### src/rtl/regsel_pkg.sv
// ----------------------------------------------------------------------------
// regsel_pkg
// Shared types and defaults for the address-register read arbiter.
//   state_t      : arbiter FSM states (IDLE -> ISSUE -> RESP -> IDLE)
//   SEL_W_DEF    : default register-select width (32 address registers)
//   DATA_W_DEF   : default width of one address register
//   NUM_REQ_MAX  : largest supported number of requesters
// ----------------------------------------------------------------------------
package regsel_pkg;

    typedef enum logic [1:0] {
        IDLE  = 2'd0,
        ISSUE = 2'd1,
        RESP  = 2'd2
    } state_t;

    localparam int SEL_W_DEF   = 5;
    localparam int DATA_W_DEF  = 8;
    localparam int NUM_REQ_MAX = 4;

endpackage

### src/rtl/rr_arbiter.sv
// ----------------------------------------------------------------------------
// rr_arbiter
// Purely combinational round-robin pick among NUM_REQ request lines.
// The search starts at index ptr and walks upward with wrap-around; the
// first asserted request wins.
//   req  in  NUM_REQ  request lines
//   ptr  in  PTR_W    index with highest priority this round (< NUM_REQ)
//   gnt  out NUM_REQ  one-hot winner, all zero when no request is asserted
// ----------------------------------------------------------------------------
module rr_arbiter
    import regsel_pkg::*;
#(
    parameter int NUM_REQ = 2,
    parameter int PTR_W   = $clog2(NUM_REQ)
) (
    input  logic [NUM_REQ-1:0] req,
    input  logic [PTR_W-1:0]   ptr,
    output logic [NUM_REQ-1:0] gnt
);

    if (NUM_REQ < 2 || NUM_REQ > NUM_REQ_MAX) begin : g_bad_num_req
        $error("rr_arbiter: NUM_REQ out of supported range");
    end

    logic [PTR_W:0]   sum;
    logic [PTR_W-1:0] idx;
    logic             found;

    always_comb begin
        // NOTE: every signal written here gets a default first, so no path
        // through the loop can leave a value unassigned and infer a latch.
        gnt   = '0;
        found = 1'b0;
        sum   = '0;
        idx   = '0;
        for (int i = 0; i < NUM_REQ; i++) begin
            // ptr + i never reaches 2*NUM_REQ, so one conditional subtract
            // is enough for the modulo.
            sum = {1'b0, ptr} + (PTR_W+1)'(i);
            if (sum >= (PTR_W+1)'(NUM_REQ)) begin
                sum = sum - (PTR_W+1)'(NUM_REQ);
            end
            idx = sum[PTR_W-1:0];
            if (!found && req[idx]) begin
                gnt[idx] = 1'b1;
                found    = 1'b1;
            end
        end
    end

endmodule

### src/rtl/regsel_arbiter.sv
// ----------------------------------------------------------------------------
// regsel_arbiter
// Shares the single address-register read mux between NUM_REQ requesters.
// One request is granted at a time (round-robin), its select is driven to the
// mux, the returned byte is registered and handed back with valid/ready.
//   clk        in   single clock, all state on rising edge
//   rst        in   synchronous, active-high reset
//   req_valid  in   per-requester read request
//   req_sel    in   per-requester register index, req i at [i*SEL_W +: SEL_W]
//   req_ready  out  one-hot accept (only in IDLE, never during reset)
//   rsp_valid  out  one-hot response valid for the granted requester
//   rsp_ready  in   per-requester response accept (only the granted bit counts)
//   rsp_data   out  registered byte returned to the granted requester
//   addsel     out  select to the address mux
//   addout     in   byte from the address mux
// ----------------------------------------------------------------------------
module regsel_arbiter
    import regsel_pkg::*;
#(
    parameter int NUM_REQ = 2,
    parameter int SEL_W   = SEL_W_DEF,
    parameter int DATA_W  = DATA_W_DEF
) (
    input  logic                     clk,
    input  logic                     rst,
    input  logic [NUM_REQ-1:0]       req_valid,
    input  logic [NUM_REQ*SEL_W-1:0] req_sel,
    output logic [NUM_REQ-1:0]       req_ready,
    output logic [NUM_REQ-1:0]       rsp_valid,
    input  logic [NUM_REQ-1:0]       rsp_ready,
    output logic [DATA_W-1:0]        rsp_data,
    output logic [SEL_W-1:0]         addsel,
    input  logic [DATA_W-1:0]        addout
);

    localparam int PTR_W = $clog2(NUM_REQ);

    state_t             state_q,    state_d;
    logic [PTR_W-1:0]   rr_ptr_q,   rr_ptr_d;
    logic [PTR_W-1:0]   grant_q,    grant_d;
    logic [SEL_W-1:0]   addsel_q,   addsel_d;
    logic [DATA_W-1:0]  rsp_data_q, rsp_data_d;

    logic [NUM_REQ-1:0] gnt;
    logic [PTR_W-1:0]   win_idx;
    logic [SEL_W-1:0]   win_sel;

    rr_arbiter #(
        .NUM_REQ (NUM_REQ),
        .PTR_W   (PTR_W)
    ) u_rr_arbiter (
        .req (req_valid),
        .ptr (rr_ptr_q),
        .gnt (gnt)
    );

    // Encode the one-hot winner and pick its select with constant part-selects.
    always_comb begin
        win_idx = '0;
        win_sel = '0;
        for (int i = 0; i < NUM_REQ; i++) begin
            if (gnt[i]) begin
                win_idx = PTR_W'(i);
                win_sel = req_sel[i*SEL_W +: SEL_W];
            end
        end
    end

    always_comb begin
        state_d    = state_q;
        rr_ptr_d   = rr_ptr_q;
        grant_d    = grant_q;
        addsel_d   = addsel_q;
        rsp_data_d = rsp_data_q;
        req_ready  = '0;
        rsp_valid  = '0;

        unique case (state_q)
            IDLE: begin
                // Accept is advertised only outside reset.
                req_ready = rst ? '0 : gnt;
                if (|req_valid) begin
                    grant_d  = win_idx;
                    addsel_d = win_sel;
                    state_d  = ISSUE;
                end
            end
            ISSUE: begin
                // addsel was registered last cycle, so addout is settled now.
                rsp_data_d = addout;
                state_d    = RESP;
            end
            RESP: begin
                rsp_valid[grant_q] = 1'b1;
                if (rsp_ready[grant_q]) begin
                    rr_ptr_d = (grant_q == PTR_W'(NUM_REQ - 1)) ? '0 : grant_q + 1'b1;
                    state_d  = IDLE;
                end
            end
            default: begin
                state_d = IDLE;
            end
        endcase
    end

    // NOTE: state registers use non-blocking assignments so every flop samples
    // the pre-edge values, independent of statement order.
    always_ff @(posedge clk) begin
        if (rst) begin
            state_q    <= IDLE;
            rr_ptr_q   <= '0;
            grant_q    <= '0;
            addsel_q   <= '0;
            rsp_data_q <= '0;
        end else begin
            state_q    <= state_d;
            rr_ptr_q   <= rr_ptr_d;
            grant_q    <= grant_d;
            addsel_q   <= addsel_d;
            rsp_data_q <= rsp_data_d;
        end
    end

    assign addsel   = addsel_q;
    assign rsp_data = rsp_data_q;

endmodule

### config.mk
export PLATFORM = ihp-sg13g2
export DESIGN_NAME = regsel_arbiter
export DESIGN_NICKNAME = d
export VERILOG_FILES = /design/src/rtl/regsel_pkg.sv /design/src/rtl/rr_arbiter.sv /design/src/rtl/regsel_arbiter.sv
export SDC_FILE = /design/constraint.sdc
export NUM_CORES = 1
export LEC_CHECK = 0
export ABC_AREA = 1
export BUFFER_PORTS_ARGS = -buffer_cell sg13g2_buf_2
export CAP_MARGIN = 20
export CORE_AREA = 18 18 81 84
export DETAILED_ROUTE_END_ITERATION = 10
export DIE_AREA = 0 0 99 102
export GPL_ROUTABILITY_DRIVEN = 0
export PLACE_DENSITY_LB_ADDON = 0.3
export SETUP_SLACK_MARGIN = 0.2
export SLEW_MARGIN = 20
export SYNTH_ARGS = -nofsm -noshare
export SYNTH_HDL_FRONTEND = slang
export SYNTH_SLANG_ARGS = --single-unit
### constraint.sdc
create_clock -name clk -period 1.09 [get_ports clk]
set_clock_uncertainty 0.1 [all_clocks]
set_input_delay 0 -clock clk [delete_from_list [all_inputs] [get_ports clk]]
set_output_delay 0 -clock clk [all_outputs]
set_load 0.02 [all_outputs]
==> results.py, run 1 <==
metrics = {
    "clock_network": {
        "numCtsBuffers": 5,
        "cts_tree": "done",
        "root_buffer": "buf_2",
        "cts.sinks": 17,
        "ctsHoldBuffers": 19,
        "cts_buffer_depth": 2,
        "clk_pin_slew_ns": 0.05,
        "htree_levels": 2,
        "clock_latency_ns": 0.19,
    },
    "yosys": {
        "ys_seq_area_share_pct": 52.76,
        "ys_seq_elements": 17,
        "syn_inst": 106,
        "synth_cell_types": 18,
        "yosysTopAreaCell": "dfrbpq_1",
        "synth_area_um2": 1579,
        "synthTopCellsByArea": "dfrbpq_1, o21ai_1, nand2_1, nor2_1, a21oi_1",
        "synth_warnings": 1,
        "avgSynthCellArea_um2": 14.89,
        "synth_top_area_share_pct": 52.76,
    },
    "global_route": {
        "grt_pass1_vias": 874,
        "antenna_found_initial": 0,
        "grt_pass1_wl_um": 5565,
        "grt-ovfl-total": 0,
        "grt_max_degree": 9,
        "track_usage_pct": 5.194,
    },
    "worst_setup_path": {
        "critPathSlowestCell": "dfrbpq_2",
        "path_delay_family": "simple AND/OR/NAND/NOR gates",
        "crit_buf_inv": 2,
        "arrival_ns": 0.88,
        "cp-end-kind": "register",
        "path_cells": "nor2_2 > inv_2 > nor2_2 > buf_2 > nand2_2 > nor2_2 > nor2_1",
        "critPathKind": "reg2reg",
        "crit_path_max_incr_delay_ns": 0.21,
        "critPathMaxFanout": 4,
        "startpoint_type": "register",
        "crit_top_cell": "nor2_2",
        "required_ns": 1.06,
    },
    "floorplanning": {
        "core_area_um2": 4010,
        "io_pins": 41,
        "die_area_um2": 10100,
        "die_w_um": 99,
        "taps": 0,
        "die_h_um": 102,
        "start_util_pct": 39.37,
        "num_rows": 17,
    },
    "finish": {
        "fin_cells": 205,
        "diodes": 0,
        "fin_nets": 228,
        "drive_gt1_share_pct": 38.05,
        "flow.area_growth_from_synthesis_pct": 68.05,
    },
    "power": {
        "p_comb_share_pct": 22.1,
        "p_switching_w": 0.0003227,
        "p_per_area_nw_per_um2": 571.2,
        "report.power.total_w": 0.001515,
        "pwr-share-seq_pct": 62.2,
        "p_int_w": 0.001192,
        "leakagePower_nw": 105.4,
        "clockPowerShare_pct": 15.7,
        "p_sw_share_pct": 21.29,
        "irDropWorstVdd_v": 0.003635,
    },
    "routing": {
        "first_pass_iters": 4,
        "vias_per_cell": 4.429,
        "wirelength_um": 3728,
        "drtIter0Drc": 43,
        "num_vias": 908,
        "ant_nets": 0,
        "wl_per_cell_um": 18.19,
        "drc": 0,
    },
    "min_path": {
        "hold_class": "in2reg",
    },
    "timing": {
        "worstMarginPinSlew_ns": 0.1652,
        "max_freq_ghz": 1.110,
        "period_needed_ns": 0.9013,
        "period_share_pct": 82.69,
        "slew_headroom_pct": 93.41,
        "drv_fanout": 0,
        "setup_violations": 0,
        "rsz0062_at_grt": "yes",
        "finalWorstSetupSlack_ns": 0.1887,
        "hold_viol_final": 3,
        "report.final.slew_viol_count": 0,
        "fin_setup_tns_ns": 0,
        "hold_ws_ns": -0.1545,
    },
    "placement": {
        "preCtsSetupSlack_ns": 0.06203,
        "hpwl_um": 2671,
        "dp_cells": 164,
        "port_buffers": 40,
    },
    "flow_run": {
        "max-cap-violations": 0,
    },
    "run_status": {
        "status": "complete, but fails checks",
        "failed_checks": "hold timing",
    },
}
[through the flow]
step / cell area [µm²] / util, %
6_report: 2653 / 66.15
3_3_place_gp: 2050 / 51.13
4_1_cts: 2515 / 62.71
2_1_floorplan: 1702 / -
3_5_place_dp: 2050 / 51.13
5_1_grt: 2653 / 66.15
[path summary, 6_finish.rpt]
path,depth (start not counted),endpoint,startpoint,slack [ns]
setup / recovery,7,addsel[0],state_q[0],0.19
hold / removal,2,state_q[1],rst,-0.15
setup reg to reg,7,addsel[0],state_q[0],0.19
hold reg to reg,2,rr_ptr_q,rr_ptr_q,0.23
[metal layers]
metal	vias to the layer above	wire, µm	track usage (%)
Metal1	525	-	-
Metal2	377	2339	14.86
Metal3	6	1346	6.763
Metal4	0	42	0
Metal5	-	0	0
[power groups by stage]
stage	Sequential [W]	Combinational (W)	Clock (W)
2_1_floorplan	0.000978	0.000116	0
3_3_place_gp	0.000953	0.000223	0
3_5_place_dp	0.000955	0.000229	0
4_1_cts	0.000943	0.000294	0.000246
5_1_grt	0.000947	0.000363	0.000272
6_report	0.000943	0.000335	0.000237
[repair_timing]
action                     in CTS  in global routing
setup endpoints to repair      14                 17
hold endpoints to repair       16                  3
resized for setup               7                 19
pin swaps                       3                 11
setup buffers                   8                  6
[Yosys cell counts]
library cell   n
tiehi          1
nand2b_1       1
o21ai_1       14
a21oi_2        1
buf_4          2
buf_8          1
inv_4          1
nor2_1        13
nand3b_1       1
nand3_1        1
nor2_2         4
nor2b_1        6
inv_2          1
a21oi_1       10
dfrbpq_1      17
inv_1         13
nand2_1       17
nor3_1         2
[placed cells by master (no fill, tap or decap)]
cell / n
buf_2: 49
buf_1: 11
a21oi_1: 9
a21oi_2: 2
nand2_2: 5
nand3b_1: 1
inv_2: 3
o21ai_1: 14
dfrbpq_1: 14
nor2b_2: 1
nor2b_1: 5
dfrbpq_2: 3
nand2b_1: 1
inv_4: 1
inv_1: 14
nor2_1: 9
nor2_2: 8
nor3_2: 2
nand2_1: 12
buf_8: 4
tiehi: 17
nand3_1: 1
dlygate4sd3_1: 19
[flip-flops by register name, indices dropped and copies added, names as in the netlist]
name / flops
rsp_data: 8
addsel: 5
state_q: 2
grant_q: 1
rr_ptr_q: 1
[cell families after synthesis]
group | synth area share [%]
buffers and inverters | 8.966
flip-flops | 52.76
other | 0.4598
AND/OR/NAND/NOR | 23.10
AO/OA/AOI/OAI | 14.71
[final cells by class]
cell class,count,area (µm²)
multi-input combinational,70,653.2
inverter,15,92.53
timing repair buffer,78,883.6
tie,17,123.4
fill,206,1357
clock buffer,5,45.36
clock inverter,3,16.33
sequential,17,838.3
(Power assumes the default switching activity.)
==> run 2: changes to the inputs <==
Clock period 1.09 ns to 0.9 ns, I/O delays scaled along.
==> run 2 against run 1 <==
  * Setup slack worse by 0.20 ns
  * Flip-flop and latch count is the same
  * Combinational power up 31%
  * The run ends with hold timing, setup timing unresolved
  * Clock power grew 25%
==> results.py, run 2 (synthesis results as in run 1) <==
metrics = {
    "timing": {
        "drv_fanout": 0,
        "report.final.slew_viol_count": 0,
        "max_freq_ghz": 1.100,
        "hold_viol_final": 1,
        "rsz0062_at_grt": "yes",
        "finalWorstSetupSlack_ns": -0.009104,
        "hold_ws_ns": -0.02510,
        "slew_headroom_pct": 91.20,
        "fin_setup_tns_ns": -0.009318,
        "period_share_pct": 101.0,
        "setup_violations": 2,
        "period_needed_ns": 0.9091,
        "worstMarginPinSlew_ns": 0.2206,
    },
    "routing": {
        "wirelength_um": 4093,
        "drc": 0,
        "vias_per_cell": 4.655,
        "num_vias": 959,
        "ant_nets": 0,
        "wl_metal4_um": 85,
        "drtIter0Drc": 46,
        "wl_per_cell_um": 19.87,
        "wl_metal2_um": 2578,
        "dr_wl_metal3_um": 1429,
        "first_pass_iters": 4,
    },
    "clock_network": {
        "cts_tree": "done",
        "cts_buffer_depth": 2,
        "htree_levels": 2,
        "numCtsBuffers": 5,
        "clock_latency_ns": 0.19,
        "clk_pin_slew_ns": 0.06,
        "root_buffer": "buf_2",
        "cts.sinks": 17,
        "ctsHoldBuffers": 21,
    },
    "global_route": {
        "antenna_found_initial": 0,
        "track_usage_pct": 5.820,
        "grt-ovfl-total": 0,
        "grt_pass1_wl_um": 6084,
        "grt_max_degree": 9,
        "grt_pass1_vias": 956,
    },
    "worst_setup_path": {
        "critPathSlowestCell": "dfrbpq_2",
        "critPathMaxFanout": 7,
        "crit_top_cell": "nor2_2",
        "arrival_ns": 0.89,
        "startpoint_type": "register",
        "crit_path_max_incr_delay_ns": 0.22,
        "critPathKind": "reg2reg",
        "required_ns": 0.88,
        "path_cells": "nor2_2 > inv_2 > nor2_2 > buf_8 > nand2_2 > nor2_2 > nor2_1",
        "path_delay_family": "simple AND/OR/NAND/NOR gates",
        "cp-end-kind": "register",
        "crit_buf_inv": 2,
    },
    "power": {
        "p_per_area_nw_per_um2": 685.1,
        "irDropWorstVdd_v": 0.01030,
        "leakagePower_nw": 101.6,
    },
    "min_path": {
        "hold_class": "in2reg",
    },
    "flow_run": {
        "max-cap-violations": 0,
    },
    "finish": {
        "diodes": 0,
        "multi_input_area_um2": 662.3,
        "fillers": 203,
        "final_common_cell": "buf_2",
        "largest_reg_flops": 8,
        "fin_nets": 229,
        "final_cell_mix": "buf_2, dlygate4sd3_1, tiehi",
        "seqCellArea_um2": 838.3,
        "flow.area_growth_from_synthesis_pct": 73.56,
        "drive_gt1_share_pct": 40.29,
        "fin_util_pct": 68.33,
    },
    "floorplanning": {
        "die_h_um": 102,
        "num_rows": 17,
        "core_area_um2": 4010,
        "io_pins": 41,
        "die_area_um2": 10100,
        "taps": 0,
        "die_w_um": 99,
        "start_util_pct": 39.37,
    },
    "placement": {
        "hpwl_um": 2898,
        "port_buffers": 40,
    },
    "run_status": {
        "status": "complete, but fails checks",
        "failed_checks": "hold timing, setup timing",
    },
}
==> run 2: final timing paths <==
check	slack [ns]	endpoint	from	cells past startpoint
min	-0.03	state_q[1]	rsp_ready[1]	4
min reg2reg	0.24	addsel[0]	addsel[0]	2
max reg2reg	-0.009	addsel[2]	state_q[0]	7
max	-0.009	addsel[2]	state_q[0]	7
==> run 2: power breakdown <==
group,internal [W],switching (W)
sequential,0.00111,0.0000292
clock,0.000120,0.000177
combinational,0.000233,0.000205
==> run 2: per-layer routing <==
metal / GRT usage, % / vias up / share of wire [%]
Metal1: - / 528 / -
Metal2: 16.60 / 413 / 63
Metal3: 7.618 / 18 / 35
Metal4: 0 / 0 / 2.1
Metal5: 0 / - / 0
==> run 2: tightest hold or removal path: stages <==
cell and delay [ns]:
buf_2 0.05, nand2_1 0.07, nand3_1 0.07, a21oi_2 0.06
==> run 2: timing repair <==
| item | 4_1_cts | 5_1_grt |
|---|---|---|
| setup buffers | 4 | 4 |
| endpoints found under the hold margin | 16 | 1 |
| cloned | 0 | 0 |
| endpoints found under the setup margin | 20 | 21 |
| pin swaps | 9 | 9 |
| gates resized for setup | 11 | 10 |
==> run 2: area by class of cell <==
type	count	share of cell area, %
multi-input cells	70	24.17
clock buffers	5	1.656
repair buffers	79	35.10
tie cells	17	4.503
inverters	15	3.377
flip-flops and latches	17	30.60
clock inverters	3	0.5960
==> run 2: through the flow <==
step,total power [W],hold WS [ns],cells,instance area (µm²),setup slack [ns]
final,0.001877,-0.02510,206,2740,-0.009104
after global routing,0.001963,-0.03343,206,2740,-0.07508
after CTS,0.001853,-0.04294,202,2645,0.01896
after detailed placement,0.001480,0.03905,169,2156,-0.007400
after global placement,0.001464,0.03388,169,2156,0.03557
after floorplan,0.001347,-0.04728,122,1742,0.06422
==> run 3: changes to the inputs <==
Clock period 0.9 ns to 1 ns, I/O delays scaled along.
==> run 3 against run 2 <==
  * The flow finishes with violations (hold timing)
  * Setup slack better by 0.11 ns
  * Sequential power is 9.6% lower
  * Count of clock-buffer cells in the layout stayed put
  * Wire length is 5.7% lower
  * Clock power is 10% lower
  * Power is 11% lower
  * Final cell count is 1.9% lower
  * Die area stayed put
  * Combinational power is 13% lower
  * Flip-flop and latch count stayed put
  * Non-clock buffer count is 4 lower
  * First-iteration DRC count is 43% higher
  * Largest power group unchanged
  * Highest routed layer unchanged
==> results.py, run 3 (synthesis results as in run 1) <==
metrics = {
    "floorplanning": {
        "die_w_um": 99,
        "start_util_pct": 39.37,
        "die_area_um2": 10100,
        "taps": 0,
        "core_area_um2": 4010,
        "io_pins": 41,
        "num_rows": 17,
        "die_h_um": 102,
    },
    "placement": {
        "placed_cell_area_um2": 2101,
        "port_buffers": 40,
        "dp_cells": 167,
        "hpwl_um": 2759,
    },
    "clock_network": {
        "clk_pin_slew_ns": 0.05,
        "cts_tree": "done",
        "ctsHoldBuffers": 19,
        "cts.sinks": 17,
        "root_buffer": "buf_2",
        "htree_levels": 2,
        "numCtsBuffers": 5,
        "cts_buffer_depth": 2,
        "clock_latency_ns": 0.18,
    },
    "flow_run": {
        "max-cap-violations": 0,
    },
    "worst_setup_path": {
        "critPathSlowestCell": "dfrbpq_2",
        "cp-end-kind": "output pin",
        "startpoint_type": "register",
        "required_ns": 0.90,
        "crit_path_max_incr_delay_ns": 0.21,
        "critPathMaxFanout": 3,
        "critPathKind": "reg2out",
        "arrival_ns": 0.80,
        "path_cells": "buf_4 > buf_8 > nor3_2 > buf_2",
    },
    "finish": {
        "final_common_cell": "buf_2",
        "fillers": 210,
        "fin_nets": 225,
        "diodes": 0,
        "flow.area_growth_from_synthesis_pct": 70.11,
        "seqCellArea_um2": 838.3,
        "final_area_um2": 2685,
        "drive_gt1_share_pct": 41.58,
        "multi_input_area_um2": 669.5,
        "largest_reg_flops": 8,
        "final_cell_mix": "buf_2, dlygate4sd3_1, tiehi, inv_1",
        "fin_cells": 202,
    },
    "routing": {
        "first_pass_iters": 4,
        "wirelength_um": 3858,
        "drc": 0,
        "ant_nets": 0,
        "num_vias": 932,
        "drtIter0Drc": 66,
        "wl_per_cell_um": 19.10,
        "vias_per_cell": 4.614,
    },
    "min_path": {
        "hold_class": "in2reg",
    },
    "timing": {
        "max_freq_ghz": 1.109,
        "drv_fanout": 0,
        "fin_setup_tns_ns": 0,
        "hold_ws_ns": -0.1539,
        "slew_headroom_pct": 93.67,
        "setup_violations": 0,
        "worstMarginPinSlew_ns": 0.1588,
        "rsz0062_at_grt": "yes",
        "report.final.slew_viol_count": 0,
        "period_share_pct": 90.21,
        "period_needed_ns": 0.9021,
        "hold_viol_final": 3,
    },
    "global_route": {
        "top_usage_layer": "Metal2",
        "grt_max_degree": 9,
        "track_usage_pct": 5.476,
        "grt.metal4_usage_pct": 0.2351,
        "antenna_found_initial": 0,
        "grt_pass1_vias": 903,
        "grt_use_metal3_pct": 7.172,
        "grt_pass1_wl_um": 5752,
        "use_metal2_pct": 15.37,
        "grt-ovfl-total": 0,
    },
    "power": {
        "p_per_area_nw_per_um2": 623.2,
        "leakagePower_nw": 104.2,
        "irDropWorstVdd_v": 0.01401,
        "report.power.total_w": 0.001673,
    },
    "run_status": {
        "status": "complete, but fails checks",
        "failed_checks": "hold timing",
    },
}
==> run 3: metrics by stage <==
| stage | utilization [%] | setup slack (ns) |
|---|---|---|
| CTS | 64.84 | 0.1220 |
| global route | 66.97 | 0.04062 |
| global placement | 52.40 | 0.08003 |
| detailed placement | 52.40 | 0.04072 |
| finish | 66.97 | 0.09794 |
| floorplan | - | 0.1642 |
==> run 3: worst paths after layout <==
path                   start            to  slack [ns]  cells past startpoint
setup / recovery  state_q[0]  rsp_valid[0]         0.1                      4
hold / removal           rst      rr_ptr_q       -0.15                      2
setup reg to reg  state_q[0]     addsel[1]        0.12                      6
hold reg to reg    addsel[0]     addsel[0]        0.23                      2
==> run 3: worst max-delay path, delay by kind of cell, from the launching register on <==
family	cells	cell delay (ns)
buffers and inverters	3	0.28
AND/OR/NAND/NOR	1	0.12
flip-flops	1	0.21
==> run 3: area by class of cell <==
cell class / count / share of cell area, %
tie: 17 / 4.595
sequential: 17 / 31.22
clock buffer: 5 / 1.689
timing repair buffer: 75 / 33.58
clock inverter: 3 / 0.6081
multi-input combinational: 70 / 24.93
inverter: 15 / 3.378
==> run 3: power breakdown <==
group | switching, W | internal, W | total, W
combinational | 0.000178 | 0.000202 | 0.000381
clock | 0.000158 | 0.000108 | 0.000266
sequential | 0.0000259 | 0.00100 | 0.00103
total | 0.000362 | 0.00131 | 0.00167
==> run 3: what timing repair did <==
item                                   in CTS  in global routing
endpoints found under the hold margin      16                  3
pin swaps                                  15                 10
setup endpoints to repair                  18                 20
gates cloned                                0                  0
setup buffers                               6                  2
gates resized for setup                    17                 10
==> run 3: layer usage <==
layer	wire length [µm]	vias up
Metal1	-	522
Metal2	2304	385
Metal3	1352	25
Metal4	201	0
Metal5	0	-
